`src/rtl/hazard_ctrl_mc.sv`:
```
// Pipeline hazard controller for the five-stage core: stall/flush/forward generation,
// a fixed-latency MUL/DIV occupancy FSM and wrap-around performance counters.
module hazard_ctrl_mc #(
  parameter int unsigned AW     = 5,
  parameter bit          FWD_EN = 1'b1,
  parameter int unsigned MD_LAT = 4,
  parameter int unsigned CNT_W  = 32
) (
  input  logic             clk,
  input  logic             CpuRst,
  input  logic             ICacheMiss,
  input  logic             DCacheMiss,
  input  logic             BranchE,
  input  logic             JalrE,
  input  logic             JalD,
  input  logic [AW-1:0]    Rs1D,
  input  logic [AW-1:0]    Rs2D,
  input  logic [AW-1:0]    Rs1E,
  input  logic [AW-1:0]    Rs2E,
  input  logic [1:0]       RegReadD,
  input  logic [AW-1:0]    RdE,
  input  logic [AW-1:0]    RdM,
  input  logic [AW-1:0]    RdW,
  input  logic             RegWriteE,
  input  logic             RegWriteM,
  input  logic             RegWriteW,
  input  logic             MemToRegE,
  input  logic             MulDivStartE,
  output logic             StallF,
  output logic             StallD,
  output logic             StallE,
  output logic             StallM,
  output logic             StallW,
  output logic             FlushF,
  output logic             FlushD,
  output logic             FlushE,
  output logic             FlushM,
  output logic             FlushW,
  output logic [1:0]       Forward1E,
  output logic [1:0]       Forward2E,
  output logic             MulDivBusy,
  output logic             MulDivDone,
  output logic [CNT_W-1:0] StallCycles,
  output logic [CNT_W-1:0] FlushEvents
);

  localparam int unsigned CW = (MD_LAT > 2) ? $clog2(MD_LAT) : 1;

  typedef enum logic [1:0] {StIdle, StBusy, StDone} md_state_e;

  md_state_e state_q, state_d;
  logic [CW-1:0] cnt_q, cnt_d;

  logic hit_e, hit_m, hit_w;
  logic data_hazard, md_stall, redirect;

  // A stage is a RAW producer when it writes a non-zero register that D reads.
  assign hit_e = RegWriteE && (RdE != '0) &&
                 ((RegReadD[1] && (Rs1D == RdE)) || (RegReadD[0] && (Rs2D == RdE)));
  assign hit_m = RegWriteM && (RdM != '0) &&
                 ((RegReadD[1] && (Rs1D == RdM)) || (RegReadD[0] && (Rs2D == RdM)));
  assign hit_w = RegWriteW && (RdW != '0) &&
                 ((RegReadD[1] && (Rs1D == RdW)) || (RegReadD[0] && (Rs2D == RdW)));

  assign data_hazard = FWD_EN ? (MemToRegE && hit_e) : (hit_e || hit_m || hit_w);
  assign md_stall    = ((state_q == StIdle) && MulDivStartE) || (state_q == StBusy);
  assign MulDivBusy  = (state_q == StBusy);
  assign MulDivDone  = (state_q == StDone);

  always_ff @(posedge clk or posedge CpuRst) begin
    if (CpuRst) begin
      state_q <= StIdle;
      cnt_q   <= '0;
    end else begin
      state_q <= state_d;
      cnt_q   <= cnt_d;
    end
  end

  always_comb begin
    state_d = state_q;
    cnt_d   = cnt_q;
    // A data-cache miss freezes the whole unit, including the latency count.
    if (!DCacheMiss) begin
      unique case (state_q)
        StIdle: begin
          if (MulDivStartE) begin
            state_d = StBusy;
            cnt_d   = CW'(MD_LAT - 1);
          end
        end
        StBusy: begin
          if (cnt_q == CW'(1)) state_d = StDone;
          else                 cnt_d   = cnt_q - 1'b1;
        end
        StDone:  state_d = StIdle;
        default: state_d = StIdle;
      endcase
    end
  end

  always_comb begin
    StallF   = 1'b0;
    StallD   = 1'b0;
    StallE   = 1'b0;
    StallM   = 1'b0;
    StallW   = 1'b0;
    FlushF   = 1'b0;
    FlushD   = 1'b0;
    FlushE   = 1'b0;
    FlushM   = 1'b0;
    FlushW   = 1'b0;
    redirect = 1'b0;
    if (CpuRst) begin
      FlushF = 1'b1;
      FlushD = 1'b1;
      FlushE = 1'b1;
      FlushM = 1'b1;
      FlushW = 1'b1;
    end else if (DCacheMiss) begin
      StallF = 1'b1;
      StallD = 1'b1;
      StallE = 1'b1;
      StallM = 1'b1;
      FlushW = 1'b1;
    end else if (md_stall) begin
      StallF = 1'b1;
      StallD = 1'b1;
      StallE = 1'b1;
      FlushM = 1'b1;
    end else if (BranchE || JalrE) begin
      FlushD   = 1'b1;
      FlushE   = 1'b1;
      redirect = 1'b1;
    end else if (data_hazard) begin
      StallF = 1'b1;
      StallD = 1'b1;
      FlushE = 1'b1;
    end else if (JalD) begin
      FlushD   = 1'b1;
      redirect = 1'b1;
    end else if (ICacheMiss) begin
      StallF = 1'b1;
      FlushD = 1'b1;
    end
  end

  always_comb begin
    Forward1E = 2'b00;
    Forward2E = 2'b00;
    if (FWD_EN && !CpuRst) begin
      if (RegWriteM && (RdM != '0) && (RdM == Rs1E))      Forward1E = 2'b10;
      else if (RegWriteW && (RdW != '0) && (RdW == Rs1E)) Forward1E = 2'b01;
      if (RegWriteM && (RdM != '0) && (RdM == Rs2E))      Forward2E = 2'b10;
      else if (RegWriteW && (RdW != '0) && (RdW == Rs2E)) Forward2E = 2'b01;
    end
  end

  always_ff @(posedge clk or posedge CpuRst) begin
    if (CpuRst) begin
      StallCycles <= '0;
      FlushEvents <= '0;
    end else begin
      if (StallF)   StallCycles <= StallCycles + 1'b1;
      if (redirect) FlushEvents <= FlushEvents + 1'b1;
    end
  end

endmodule
```
`config.mk`:
```
export PLATFORM = ihp-sg13g2
export DESIGN_NAME = hazard_ctrl_mc
export DESIGN_NICKNAME = d
export VERILOG_FILES = /design/src/rtl/hazard_ctrl_mc.sv
export SDC_FILE = /design/constraint.sdc
export NUM_CORES = 1
export LEC_CHECK = 0
export BUFFER_PORTS_ARGS = -buffer_cell sg13g2_buf_4
export CAP_MARGIN = 0
export CORE_ASPECT_RATIO = 1.1
export CORE_MARGIN = 35
export CORE_UTILIZATION = 25
export DETAILED_ROUTE_END_ITERATION = 12
export GPL_ROUTABILITY_DRIVEN = 1
export PLACE_DENSITY_LB_ADDON = 0.3
export SLEW_MARGIN = 15
export SYNTH_ARGS = -nofsm -noshare
export SYNTH_HDL_FRONTEND = slang
export SYNTH_SLANG_ARGS = --single-unit
```
`constraint.sdc`:
```
create_clock -name clk -period 3.8 [get_ports clk]
set_input_delay 0.76 -clock clk [delete_from_list [all_inputs] [get_ports clk]]
set_output_delay 0.76 -clock clk [all_outputs]
set_load 0.02 [all_outputs]
```
After elaboration in Yosys (flattened, before gate mapping) --
Cells that the tools add are included.
Storage, ports and cells: bits in writable memories 0, latch bits 0, bits in read-only memories 0, memories 0, flip-flop bits (word level) 68, bits of input ports 49
Operators by class: bitwise operators 1, equal/unequal tests 12, order comparisons 0, reduce and logical (&&, ||, !) cells 22, multipliers 0, shift operators 0, muxes and demuxes 49, divide/modulo/power cells 0, add/subtract/negate cells 3
Operators with widths (number):
- 32-bit by 1-bit adder with 32-bit output, second input constant | 2
- 1-bit 2-to-1 mux | 39
- 5-bit equality test | 6
- 2-bit 2-to-1 mux | 8
- 5-bit nonzero test | 3
- 1-bit logical AND | 12
- 2-bit one-hot mux with 2 select lines | 2
- 2-bit by 1-bit equality test with 1-bit output, second input constant | 2
- 2-bit inequality test, second input constant | 2
- 4-bit AND reduction | 1
- 1-bit logical OR | 3
- 3-bit AND reduction | 1
- 2-bit equality test, second input constant | 1
- 2-bit zero test | 1
- 2-bit by 1-bit inequality test with 1-bit output, second input constant | 1
- 2-bit nonzero test | 1
- 2-bit by 1-bit subtractor with 2-bit output, second input constant | 1
- 1-bit NOT | 1

Longest topological paths before layout --
Gate-level depths: netlist of the first run.
depth after elaboration 10, depth in mapped cells 8

Worst setup path before layout of the first run --
OpenSTA, ideal clock, no wires.
path type input to output, start in CpuRst, end out Forward1E[0], slack 0.429 ns, required time 3.040 ns, path buffers 0, arrival time 2.611 ns, cell stages on the path 4, cells stage by stage inv_1 > nand3_1 > or4_1 > nor4_1
Between the ends: word-level cells in the longest chain between the ends 1
Ends and longest elaborated chain:
- from (decl) | RTL line 10 | input logic CpuRst,
- 2-bit 2-to-1 mux | RTL line 151 | if (FWD_EN && !CpuRst) begin
- to (decl) | RTL line 39 | output logic [1:0] Forward1E,
No other way between the ends.

Final worst setup path of the first run --
start in RdE[3], end out FlushD
Between the ends: word-level cells in the longest chain between the ends 10
Ends and longest elaborated chain:
- from (decl) | RTL line 21 | input logic [AW-1:0] RdE,
- 5-bit equality test | RTL line 59 | ((RegReadD[1] && (Rs1D == RdE)) || (RegReadD[0] && (Rs2D == RdE)));
- 1-bit logical AND | RTL line 59
- 1-bit logical OR | RTL line 59
- 1-bit logical AND (*) | RTL line 58 | assign hit_e = RegWriteE && (RdE != '0) &&
- 1-bit logical AND (*) | RTL line 65 | assign data_hazard = FWD_EN ? (MemToRegE && hit_e) : (hit_e || hit_m || hit_w);
- 1-bit 2-to-1 mux (*) | RTL line 135 | end else if (data_hazard) begin
- 1-bit 2-to-1 mux (*) | RTL line 131 | end else if (BranchE || JalrE) begin
- 1-bit 2-to-1 mux (*) | RTL line 126 | end else if (md_stall) begin
- 1-bit 2-to-1 mux (*) | RTL line 120 | end else if (DCacheMiss) begin
- 1-bit 2-to-1 mux (*) | RTL line 114 | if (CpuRst) begin
- to (decl) | RTL line 35 | output logic FlushD,
Mark *: on every way between the ends. The rest lies on a longest branch, timed or not.

==> results of run 1 <==
worst max-delay path: stages:
cell,delay (ns)
buf_4,0.06
xor2_1,0.11
nor4_2,0.15
a22oi_1,0.16
nor2_1,0.14
a21o_1,0.15
a21oi_1,0.04
buf_4,0.10
through the flow:
step / total power (uW) / std cells / hold slack [ns] / setup WS, ns
floorplan: 1290 / 337 / 0.289 / 0.429
global placement: 1480 / 475 / 0.273 / 1.36
detailed placement: 1480 / 475 / 0.277 / 1.35
CTS: 2410 / 504 / 0.288 / 1.35
global route: 2470 / 504 / 0.290 / 1.23
finish: 2370 / 504 / 0.282 / 1.35
power groups by stage:
stage,Sequential (uW),Combinational [uW],Clock (uW)
after detailed placement,1150,333,0
after CTS,1140,335,933
after global routing,1150,356,964
after floorplan,1170,127,0
final,1140,325,906
after global placement,1140,331,0
cells by family (layout without fill, tap and decap cells):
| kind of cell | count (synthesis) | count (layout) |
|---|---|---|
| buffers and inverters | 18 | 185 |
| AND/OR/NAND/NOR | 138 | 138 |
| flip-flops | 68 | 68 |
| AO/OA/AOI/OAI | 19 | 19 |
| XOR/XNOR | 93 | 93 |
| other | 1 | 1 |
routing by layer:
metal	track usage	up-vias
Metal1	-	1541
Metal2	0.102	1274
Metal3	0.0698	23
Metal4	0	2
Metal5	0	-
placed cells by master, fill, tap and decap left out, drive strengths merged:
master	count
nand4	21
a21o	2
a22oi	4
nand3	24
or4	3
nor3	10
nor2	10
nand2	25
nand3b	2
or2	2
and2	11
buf	160
or3	3
xor2	34
o21ai	8
nor4	10
and3	1
tielo	1
a21oi	5
inv	25
nand2b	4
nor2b	5
xnor2	59
and4	7
dfrbpq	68
flip-flops by register name (all words and copies together), names as in the netlist:
name and flops:
cnt_q 2, state_q 2, FlushEvents 32, StallCycles 32
worst paths after layout:
kind | slack, ns | end | cells past startpoint
hold / removal | 0.28 | FlushEvents[31] | 1
hold reg to reg | 0.28 | FlushEvents[31] | 1
setup / recovery | 1.35 | FlushD | 8
setup reg to reg | 2.11 | FlushEvents[19] | 8
min in group asynchronous | 0.84 | FlushEvents[5] | 2
max in group asynchronous | 1.84 | FlushEvents[25] | 7
layout make-up:
class                      count  area [um2]  area share
sequential                    68        3330       0.365
multi-input combinational    250        2940       0.322
timing repair buffer         143        1960       0.215
clock buffer                  17         749      0.0822
inverter                      13        70.8     0.00776
clock inverter                12        65.3     0.00716
tie                            1        7.26    0.000796
==> qor.yml, run 1 <==
clocking:
  ctsHoldBuffers: 0
  cts_tree: "done"
  clock_latency_ns: 0.29
  postCtsSetupRepairBufs: 0
  cts.sinks: 68
  cts.path.max_buffers: 2
  cts_buffers: 17
  clk_pin_slew_ns: 0.03
  htreeDepth: 4
  root_buffer: "buf_8"
  ctsResizeCount: 0
synth:
  syn_nets: 386
  yosys_most_used_dff: "dfrbpq_1"
  yosys.area.top_type: "dfrbpq_1"
  synth_compound_area_frac: 0.0308
  syn_area_um2: 6410
  synthCells: 337
  synth_area_per_cell_um2: 19.0
  synth_common_cells: "68 x dfrbpq_1, 59 x xnor2_1, 34 x xor2_1, 25 x nand2_1, 24 x nand3_1"
  synth_top_area_frac: 0.520
  synth_comb_area_leader: "simple AND/OR/NAND/NOR gates"
  synth_simple_gate_area_frac: 0.217
  ys_seq_area_frac: 0.520
  synthDistinctLibCells: 37
  synthMuxAreaShare: 0
  synth_most_common_cell: "dfrbpq_1"
  yosys-top-cells-area: "dfrbpq_1 52%, xnor2_1 13%, xor2_1 7.7%"
  synth-xor-area-share: 0.211
  ys_ff_latch: 68
  ys_warn_count: 1
sta:
  fin_tns_setup_ns: 0
  clock.fmax_mhz: 409
  drv_fanout: 1
  relSlewSlack: 0.898
  rsz0062_at_grt: "false"
  setup_viol: 0
  hold_violations: 0
  min_period_over_period: 0.644
  skew_ns: 0.00270
  finalMaxSlewViolations: 0
  fin_crit_ns: 2.45
  tightest_slew_ns: 0.256
power_and_ir_drop:
  comb_power_share: 0.137
  power_switching_uw: 494
  peakVddDrop_mv: 2.80
  clkPwrFrac: 0.382
  p_sw_frac: 0.208
  internal-power_uw: 1880
  power.density_nw_per_um2: 260
  leakage_uw: 1.05
  pwr-share-seq: 0.481
setup_path:
  endpoint_kind: "output port"
  worstPathArrival_ns: 1.69
  path_class: "in -> out"
  required_ns: 3.04
  startpoint: "RdE[3]"
  startpoint_type: "primary input"
  r2r-start: "state_q[0]"
  path_max_fanout: 4
drt:
  drt-wirelength-per-cell_um: 32.8
  wl_mm: 16.5
  top_layer_used: "Metal5"
  metal3RoutedLength_mm: 7.48
  wirelength_metal2_mm: 8.96
  num_vias: 2840
  drc: 0
  route.metal4.wl_um: 72
  dr.pass1.iters: 4
  ant_nets: 0
  drt_iter0_markers: 102
  avgViaCountPerCell: 5.63
final_layout:
  design_area_um2: 9120
  fill_cells: 1560
  nets: 543
  syn2layout_area_growth_pct: 42.3
  diodes: 0
  fin_util: 0.369
  drive_gt1_frac: 0.315
global_routing:
  grt_max_degree: 17
  grt_overflow: 0
  grt_pass1_vias: 3082
  track_usage: 0.0423
  antenna_found_initial: 0
  grt_first_pass_wirelength_mm: 24.4
die:
  io_pins: 129
  fp.coreArea_um2: 24700
  fp-row-count: 43
  n_tap_cell: 0
  dieHeight_um: 238
  die_w_um: 223
  start_util: 0.259
  design.die.area_um2: 53000
status:
  failed_checks: "fanout limit"
  status: "finished with violations"
min_path:
  hp-class: "reg -> reg"
  hold_start: "FlushEvents[31]"
placement:
  placed_cell_area_um2: 8310
  dp_hpwl_mm: 13.9
  gp_congestion: 0.572
  port_buffers: 127
job:
  cap_violations: 0
Note: power is estimated with default switching activity, not from simulation.
==> inputs of run 2 (changes only) <==
--- a/config.mk
+++ b/config.mk
@@ -5,6 +5,7 @@
 export SDC_FILE = /design/constraint.sdc
 export NUM_CORES = 1
 export LEC_CHECK = 0
+export ABC_AREA = 1
 export BUFFER_PORTS_ARGS = -buffer_cell sg13g2_buf_4
 export CAP_MARGIN = 0
 export CORE_ASPECT_RATIO = 1.1
==> constraint.sdc (replaced) <==
create_clock -name clk -period 2.5 [get_ports clk]
set_input_delay 0.5 -clock clk [delete_from_list [all_inputs] [get_ports clk]]
set_output_delay 0.5 -clock clk [all_outputs]
set_load 0.02 [all_outputs]
==> qor.yml, run 2 <==
die:
  io_pins: 129  # unchanged
  fp-row-count: 43  # unchanged
  n_tap_cell: 0  # unchanged
  design.die.area_um2: 52400  # -1.1%
  start_util: 0.257  # -0.00242
  dieHeight_um: 237  # -0.55%
  die_w_um: 221  # -0.54%
  fp.coreArea_um2: 24600  # -0.63%
drt:
  drt_iter0_markers: 106  # +3.9%
  dr.pass1.iters: 4  # unchanged
  top_layer_used: "Metal4"
  avgViaCountPerCell: 5.34  # -5.3%
  wirelength_metal2_mm: 8.65  # -3.4%
  route.metal4.wl_um: 195  # +170%
  drc: 0  # unchanged
  wl_mm: 16.3  # -1.5%
  metal3RoutedLength_mm: 7.45  # -0.47%
  ant_nets: 0  # unchanged
  num_vias: 2924  # +3.0%
  drt-wirelength-per-cell_um: 29.7  # -9.4%
setup_path:
  worstPathArrival_ns: 2.46  # +0.77 ns
  required_ns: 2.68  # -0.36 ns
  path_max_fanout: 5  # +1
  path_class: "reg -> reg"
  endpoint_kind: "flip-flop"
  startpoint_type: "flip-flop"
placement:
  dp_slack_ns: -0.0850  # -1.44 ns
  dp_cells: 512  # +7.8%
  dp_hpwl_mm: 13.9  # +0.30%
  port_buffers: 127  # unchanged
  placed_cell_area_um2: 8250  # -0.70%
  gp_congestion: 0.567  # -0.82%
clocking:
  postCtsSetupRepairBufs: 0  # unchanged
  ctsHoldBuffers: 0  # unchanged
  ctsResizeCount: 0  # unchanged
  clk_pin_slew_ns: 0.03  # about the same
  cts_tree: "done"
  cts_buffers: 17  # unchanged
  cts.path.max_buffers: 2  # unchanged
  htreeDepth: 4  # unchanged
  clock_latency_ns: 0.30  # about the same
  cts.sinks: 68  # unchanged
  root_buffer: "buf_8"
sta:
  setup_viol: 0  # unchanged
  hold_violations: 0  # unchanged
  finalMaxSlewViolations: 0  # unchanged
  drv_fanout: 1  # unchanged
  tightest_slew_ns: 0.241  # -0.0147 ns
  relSlewSlack: 0.904  # +0.00588
  fin_crit_ns: 2.28
  fin_ws_ns: 0.220  # -1.13 ns
  clock.fmax_mhz: 439
  min_period_over_period: 0.912
  whs_ns: 0.281  # -0.000532 ns
  skew_ns: 0.00522  # +0.00252 ns
final_layout:
  nets: 587  # +8.1%
  diodes: 0  # unchanged
  syn2layout_area_growth_pct: 44.6
  drive_gt1_frac: 0.292  # -0.0235
  stdcell_count: 548  # +8.7%
  design_area_um2: 9120  # about the same
  mostFrequentLayoutCells: "128 x buf_4, 68 x dfrbpq_1, 56 x inv_1"
  fill_cells: 1555  # -0.32%
  biggestRegsByFlops: "FlushEvents (32), StallCycles (32)"
  final_common_cell: "buf_4"
  fin_util: 0.371  # +0.00242
status:
  status: "finished with violations"
  failed_checks: "fanout limit"
synth:
  yosys.area.top_type: "dfrbpq_1"
  syn_nets: 421  # +9.1%
  synth_area_per_cell_um2: 17.0  # -11%
  yosys-top-cells-area: "dfrbpq_1 53%, xnor2_1 9.7%, xor2_1 7.1%"
  ys_seq_area_frac: 0.528  # +0.00821
  yosys_most_used_dff: "dfrbpq_1"
  syn_area_um2: 6310  # -1.6%
  ys_warn_count: 1  # unchanged
  synthDistinctLibCells: 24  # -35%
  synth_common_cells: "68 x dfrbpq_1, 45 x inv_1, 42 x xnor2_1, 35 x nand2_1, 31 x xor2_1"
  synthCells: 372  # +10%
  ys_ff_latch: 68  # unchanged
  synth_top_area_frac: 0.528  # +0.00821
  synth_most_common_cell: "dfrbpq_1"
power_and_ir_drop:
  peakVddDrop_mv: 5.32  # +90%
  leakage_uw: 1.03  # -1.1%
  power.density_nw_per_um2: 393  # +51%
global_routing:
  track_usage: 0.0424  # +0.0000955
  grt_max_degree: 17  # unchanged
  grt_overflow: 0  # unchanged
  grt_first_pass_wirelength_mm: 23.8  # -2.2%
  antenna_found_initial: 0  # unchanged
  grt_pass1_vias: 3199  # +3.8%
min_path:
  hp-class: "reg -> reg"
job:
  cap_violations: 0  # unchanged
[run 2: cell count changes in the layout (fill, tap and decap cells not counted), sizes merged, moves of 10 or more]
cell and change:
nand3 -10, xnor2 -17, inv +32, nor2 +19, nand2 +13, nor2b +14
nor3 +14, a21oi +15
[run 2: power by group]
part / switching [uW] / total (uW) / internal [uW]
clock: 398 / 1370 / 971
combinational: 269 / 517 / 248
sequential: 78.5 / 1700 / 1620
[run 2: cells by family (layout without fill, tap and decap cells)]
family | Yosys count | in the layout | synth area share
AOI/OAI and AO/OA | 34 | 34 | 0.0492
xor gates and xnor gates | 73 | 73 | 0.168
buffers and inverters | 49 | 225 | 0.0434
DFF | 68 | 68 | 0.528
other | 1 | 1 | 0.00115
and+or+nand+nor | 147 | 147 | 0.210
[run 2: through the flow]
stage	TNS [ns]	power (uW)
floorplan	0	1950
global placement	0	2230
detailed placement	-0.202	2240
CTS	0	3630
global route	-0.0242	3730
finish	0	3590
[run 2: per-layer routing]
layer / track usage / vias to the layer above
Metal1: - / 1599
Metal2: 0.101 / 1298
Metal3: 0.0709 / 27
Metal4: 0.000833 / 0
Metal5: 0 / -
[run 2: final timing paths]
kind / startpoint / end / slack, ns / cells past startpoint
min in group asynchronous: CpuRst / cnt_q[0] / 0.62 / 3
max in group asynchronous: CpuRst / FlushEvents[0] / 1.14 / 6
setup reg to reg: FlushEvents[0] / FlushEvents[31] / 0.22 / 15
hold reg to reg: StallCycles[31] / StallCycles[31] / 0.28 / 1
setup / recovery: FlushEvents[0] / FlushEvents[31] / 0.22 / 15
hold / removal: StallCycles[31] / StallCycles[31] / 0.28 / 1
[run 2: layout make-up]
type | count | area, um2 | share of cell area
inverters | 45 | 247 | 0.0270
repair buffers | 151 | 2030 | 0.222
clock inverters | 12 | 65.3 | 0.00716
clock buffers | 17 | 749 | 0.0821
flip-flops and latches | 68 | 3330 | 0.365
multi-input cells | 254 | 2700 | 0.296
tie cells | 1 | 7.26 | 0.000796
[run 2: critical path, cell delays in order (launching register included)]
cell	delay, ns
dfrbpq_1	0.23
nand2_2	0.08
nor2_2	0.09
nand4_1	0.18
nor3_2	0.16
nand4_1	0.21
nor3_2	0.16
nand4_1	0.15
buf_4	0.11
nor3_2	0.12
nand4_1	0.14
buf_1	0.16
nor3_2	0.11
nand4_1	0.15
nand2_1	0.07
nand2_1	0.05
==> inputs of run 3 (changes only) <==
--- a/config.mk
+++ b/config.mk
@@ -13,6 +13,7 @@
 export CORE_UTILIZATION = 25
 export DETAILED_ROUTE_END_ITERATION = 12
 export GPL_ROUTABILITY_DRIVEN = 1
+export MAX_ROUTING_LAYER = Metal4
 export PLACE_DENSITY_LB_ADDON = 0.3
 export SLEW_MARGIN = 15
 export SYNTH_ARGS = -nofsm -noshare
==> qor.yml, run 3 (synthesis gave the netlist of run 2 again) <==
sta:
  tightest_slew_ns: 0.243  # +0.00143 ns
  hold_violations: 0  # unchanged
  whs_ns: 0.281  # +0.00000900 ns
  fin_tns_setup_ns: 0  # unchanged
  drv_fanout: 1  # unchanged
  skew_ns: 0.00757  # +0.00236 ns
  fin_crit_ns: 2.29  # +0.00695 ns
  min_period_over_period: 0.915  # +0.00278
  finalMaxSlewViolations: 0  # unchanged
  clock.fmax_mhz: 437  # -0.30%
  relSlewSlack: 0.903  # about the same
  setup_viol: 0  # unchanged
setup_path:
  startpoint: "FlushEvents[0]"
  r2r-end: "FlushEvents[31]"
  reg2reg_slack_ns: 0.21  # about the same
  endpoint_kind: "flip-flop"
  crit_slowest_cell: "dfrbpq_1"
  critical_path.cell_chain: "nand2_2 -> nor2_2 -> nand4_1 -> nor3_2 -> nand4_1 -> nor3_2 -> nand4_1 -> buf_4 -> nor3_2 -> nand4_1 -> buf_1 -> nor3_2 -> nand4_1 -> nand2_1 -> nand2_1"
  startpoint_type: "flip-flop"
  cp_slowest_stage_delay_ns: 0.23  # about the same
  cpMostUsedCell: "nand4_1"
  critPathBufInv: 2  # unchanged
  worstPathArrival_ns: 2.47  # about the same
  r2r-start: "FlushEvents[0]"
  rr_worst_depth: 15  # unchanged
  path_max_fanout: 5  # unchanged
  required_ns: 2.68  # about the same
  critical_path.top_delay_family: "simple AND/OR/NAND/NOR gates"
  path_class: "reg -> reg"
clocking:
  cts_buffers: 17  # unchanged
  cts.path.max_buffers: 2  # unchanged
  clk_pin_slew_ns: 0.03  # about the same
  cts_tree: "done"
  postCtsSetupRepairBufs: 0  # unchanged
  htreeDepth: 4  # unchanged
  ctsHoldBuffers: 0  # unchanged
  clock_latency_ns: 0.30  # about the same
  cts.sinks: 68  # unchanged
  ctsResizeCount: 0  # unchanged
  root_buffer: "buf_8"
drt:
  dr.pass1.iters: 4  # unchanged
  ant_nets: 0  # unchanged
  wl_mm: 16.3  # +0.15%
  drt_iter0_markers: 104  # -1.9%
  avgViaCountPerCell: 5.38  # +0.88%
  drc: 0  # unchanged
  num_vias: 2955  # +1.1%
  drt-wirelength-per-cell_um: 29.7  # about the same
min_path:
  min_to: "StallCycles[31]"
  hold_depth: 1  # unchanged
  hp-class: "reg -> reg"
  hold_start: "StallCycles[31]"
power_and_ir_drop:
  peakVddDrop_mv: 5.30  # -0.49%
  leakage_uw: 1.03  # about the same
  power.density_nw_per_um2: 393  # -0.14%
final_layout:
  drive_gt1_frac: 0.291  # -0.000532
  regArea_um2: 3330  # unchanged
  biggestRegsByFlops: "FlushEvents (32), StallCycles (32)"
  mostFrequentLayoutCells: "128 x buf_4, 68 x dfrbpq_1, 56 x inv_1"
  multi_input_area_um2: 2700  # unchanged
  fill_cells: 1554  # -0.064%
  fin_util: 0.372  # about the same
  design_area_um2: 9130  # about the same
  diodes: 0  # unchanged
  nets: 588  # +0.17%
  final_common_cell: "buf_4"
  syn2layout_area_growth_pct: 44.7  # about the same
  stdcell_count: 549  # +0.18%
status:
  failed_checks: "fanout limit"
  status: "finished with violations"
global_routing:
  track_usage: 0.0586  # +0.0162
  use_metal4: 0.000833  # unchanged
  antenna_found_initial: 0  # unchanged
  grt_pass1_vias: 3224  # +0.78%
  grt_use_metal3: 0.0710  # about the same
  grt_first_pass_wirelength_mm: 23.9  # +0.15%
  grt_max_degree: 17  # unchanged
  grt_util_metal2: 0.101  # -0.000167
  grt_overflow: 0  # unchanged
  grt.busiest_layer: "Metal2"
placement:
  port_buffers: 127  # unchanged
  gp_congestion: 0.709  # +25%
  placed_cell_area_um2: 8250  # unchanged
  dp_hpwl_mm: 13.9  # unchanged
  dp_cells: 512  # unchanged
die:
  die_w_um: 221  # unchanged
  fp.coreArea_um2: 24600  # unchanged
  n_tap_cell: 0  # unchanged
  design.die.area_um2: 52400  # unchanged
  dieHeight_um: 237  # unchanged
  fp-row-count: 43  # unchanged
  io_pins: 129  # unchanged
  start_util: 0.257  # unchanged
job:
  cap_violations: 0  # unchanged
## run 3: power breakdown
part	internal [uW]	switching [uW]	total, uW
sequential	1620	78.2	1700
clock	971	397	1370
combinational	248	268	517
total	2840	743	3580
## run 3: stage by stage
step | power [uW] | worst slack, ns
after floorplan | 1950 | 0.233
after global placement | 2230 | 0.0659
after detailed placement | 2240 | -0.0850
after CTS | 3630 | 0.0796
after global routing | 3730 | -0.0177
final | 3580 | 0.213
## run 3: per-layer routing
metal | vias to the layer above | wire (um)
Metal5 | - | 0
Metal2 | 1319 | 8640
Metal3 | 31 | 7500
Metal4 | 0 | 188
Metal1 | 1605 | -
## run 3: worst max-delay path by stage
stage | endpoint | depth (start not counted)
floorplan | StallCycles[31] | 11
finish | FlushEvents[31] | 15
global placement | StallCycles[31] | 13
CTS | StallCycles[30] | 11
global route | FlushEvents[31] | 15
detailed placement | StallCycles[30] | 14
## run 3: area by class of cell
| type | instances | area share |
|---|---|---|
| sequential | 68 | 0.365 |
| tie | 1 | 0.000795 |
| timing repair buffer | 152 | 0.223 |
| clock buffer | 17 | 0.0821 |
| multi-input combinational | 254 | 0.295 |
| inverter | 45 | 0.0270 |
| clock inverter | 12 | 0.00715 |
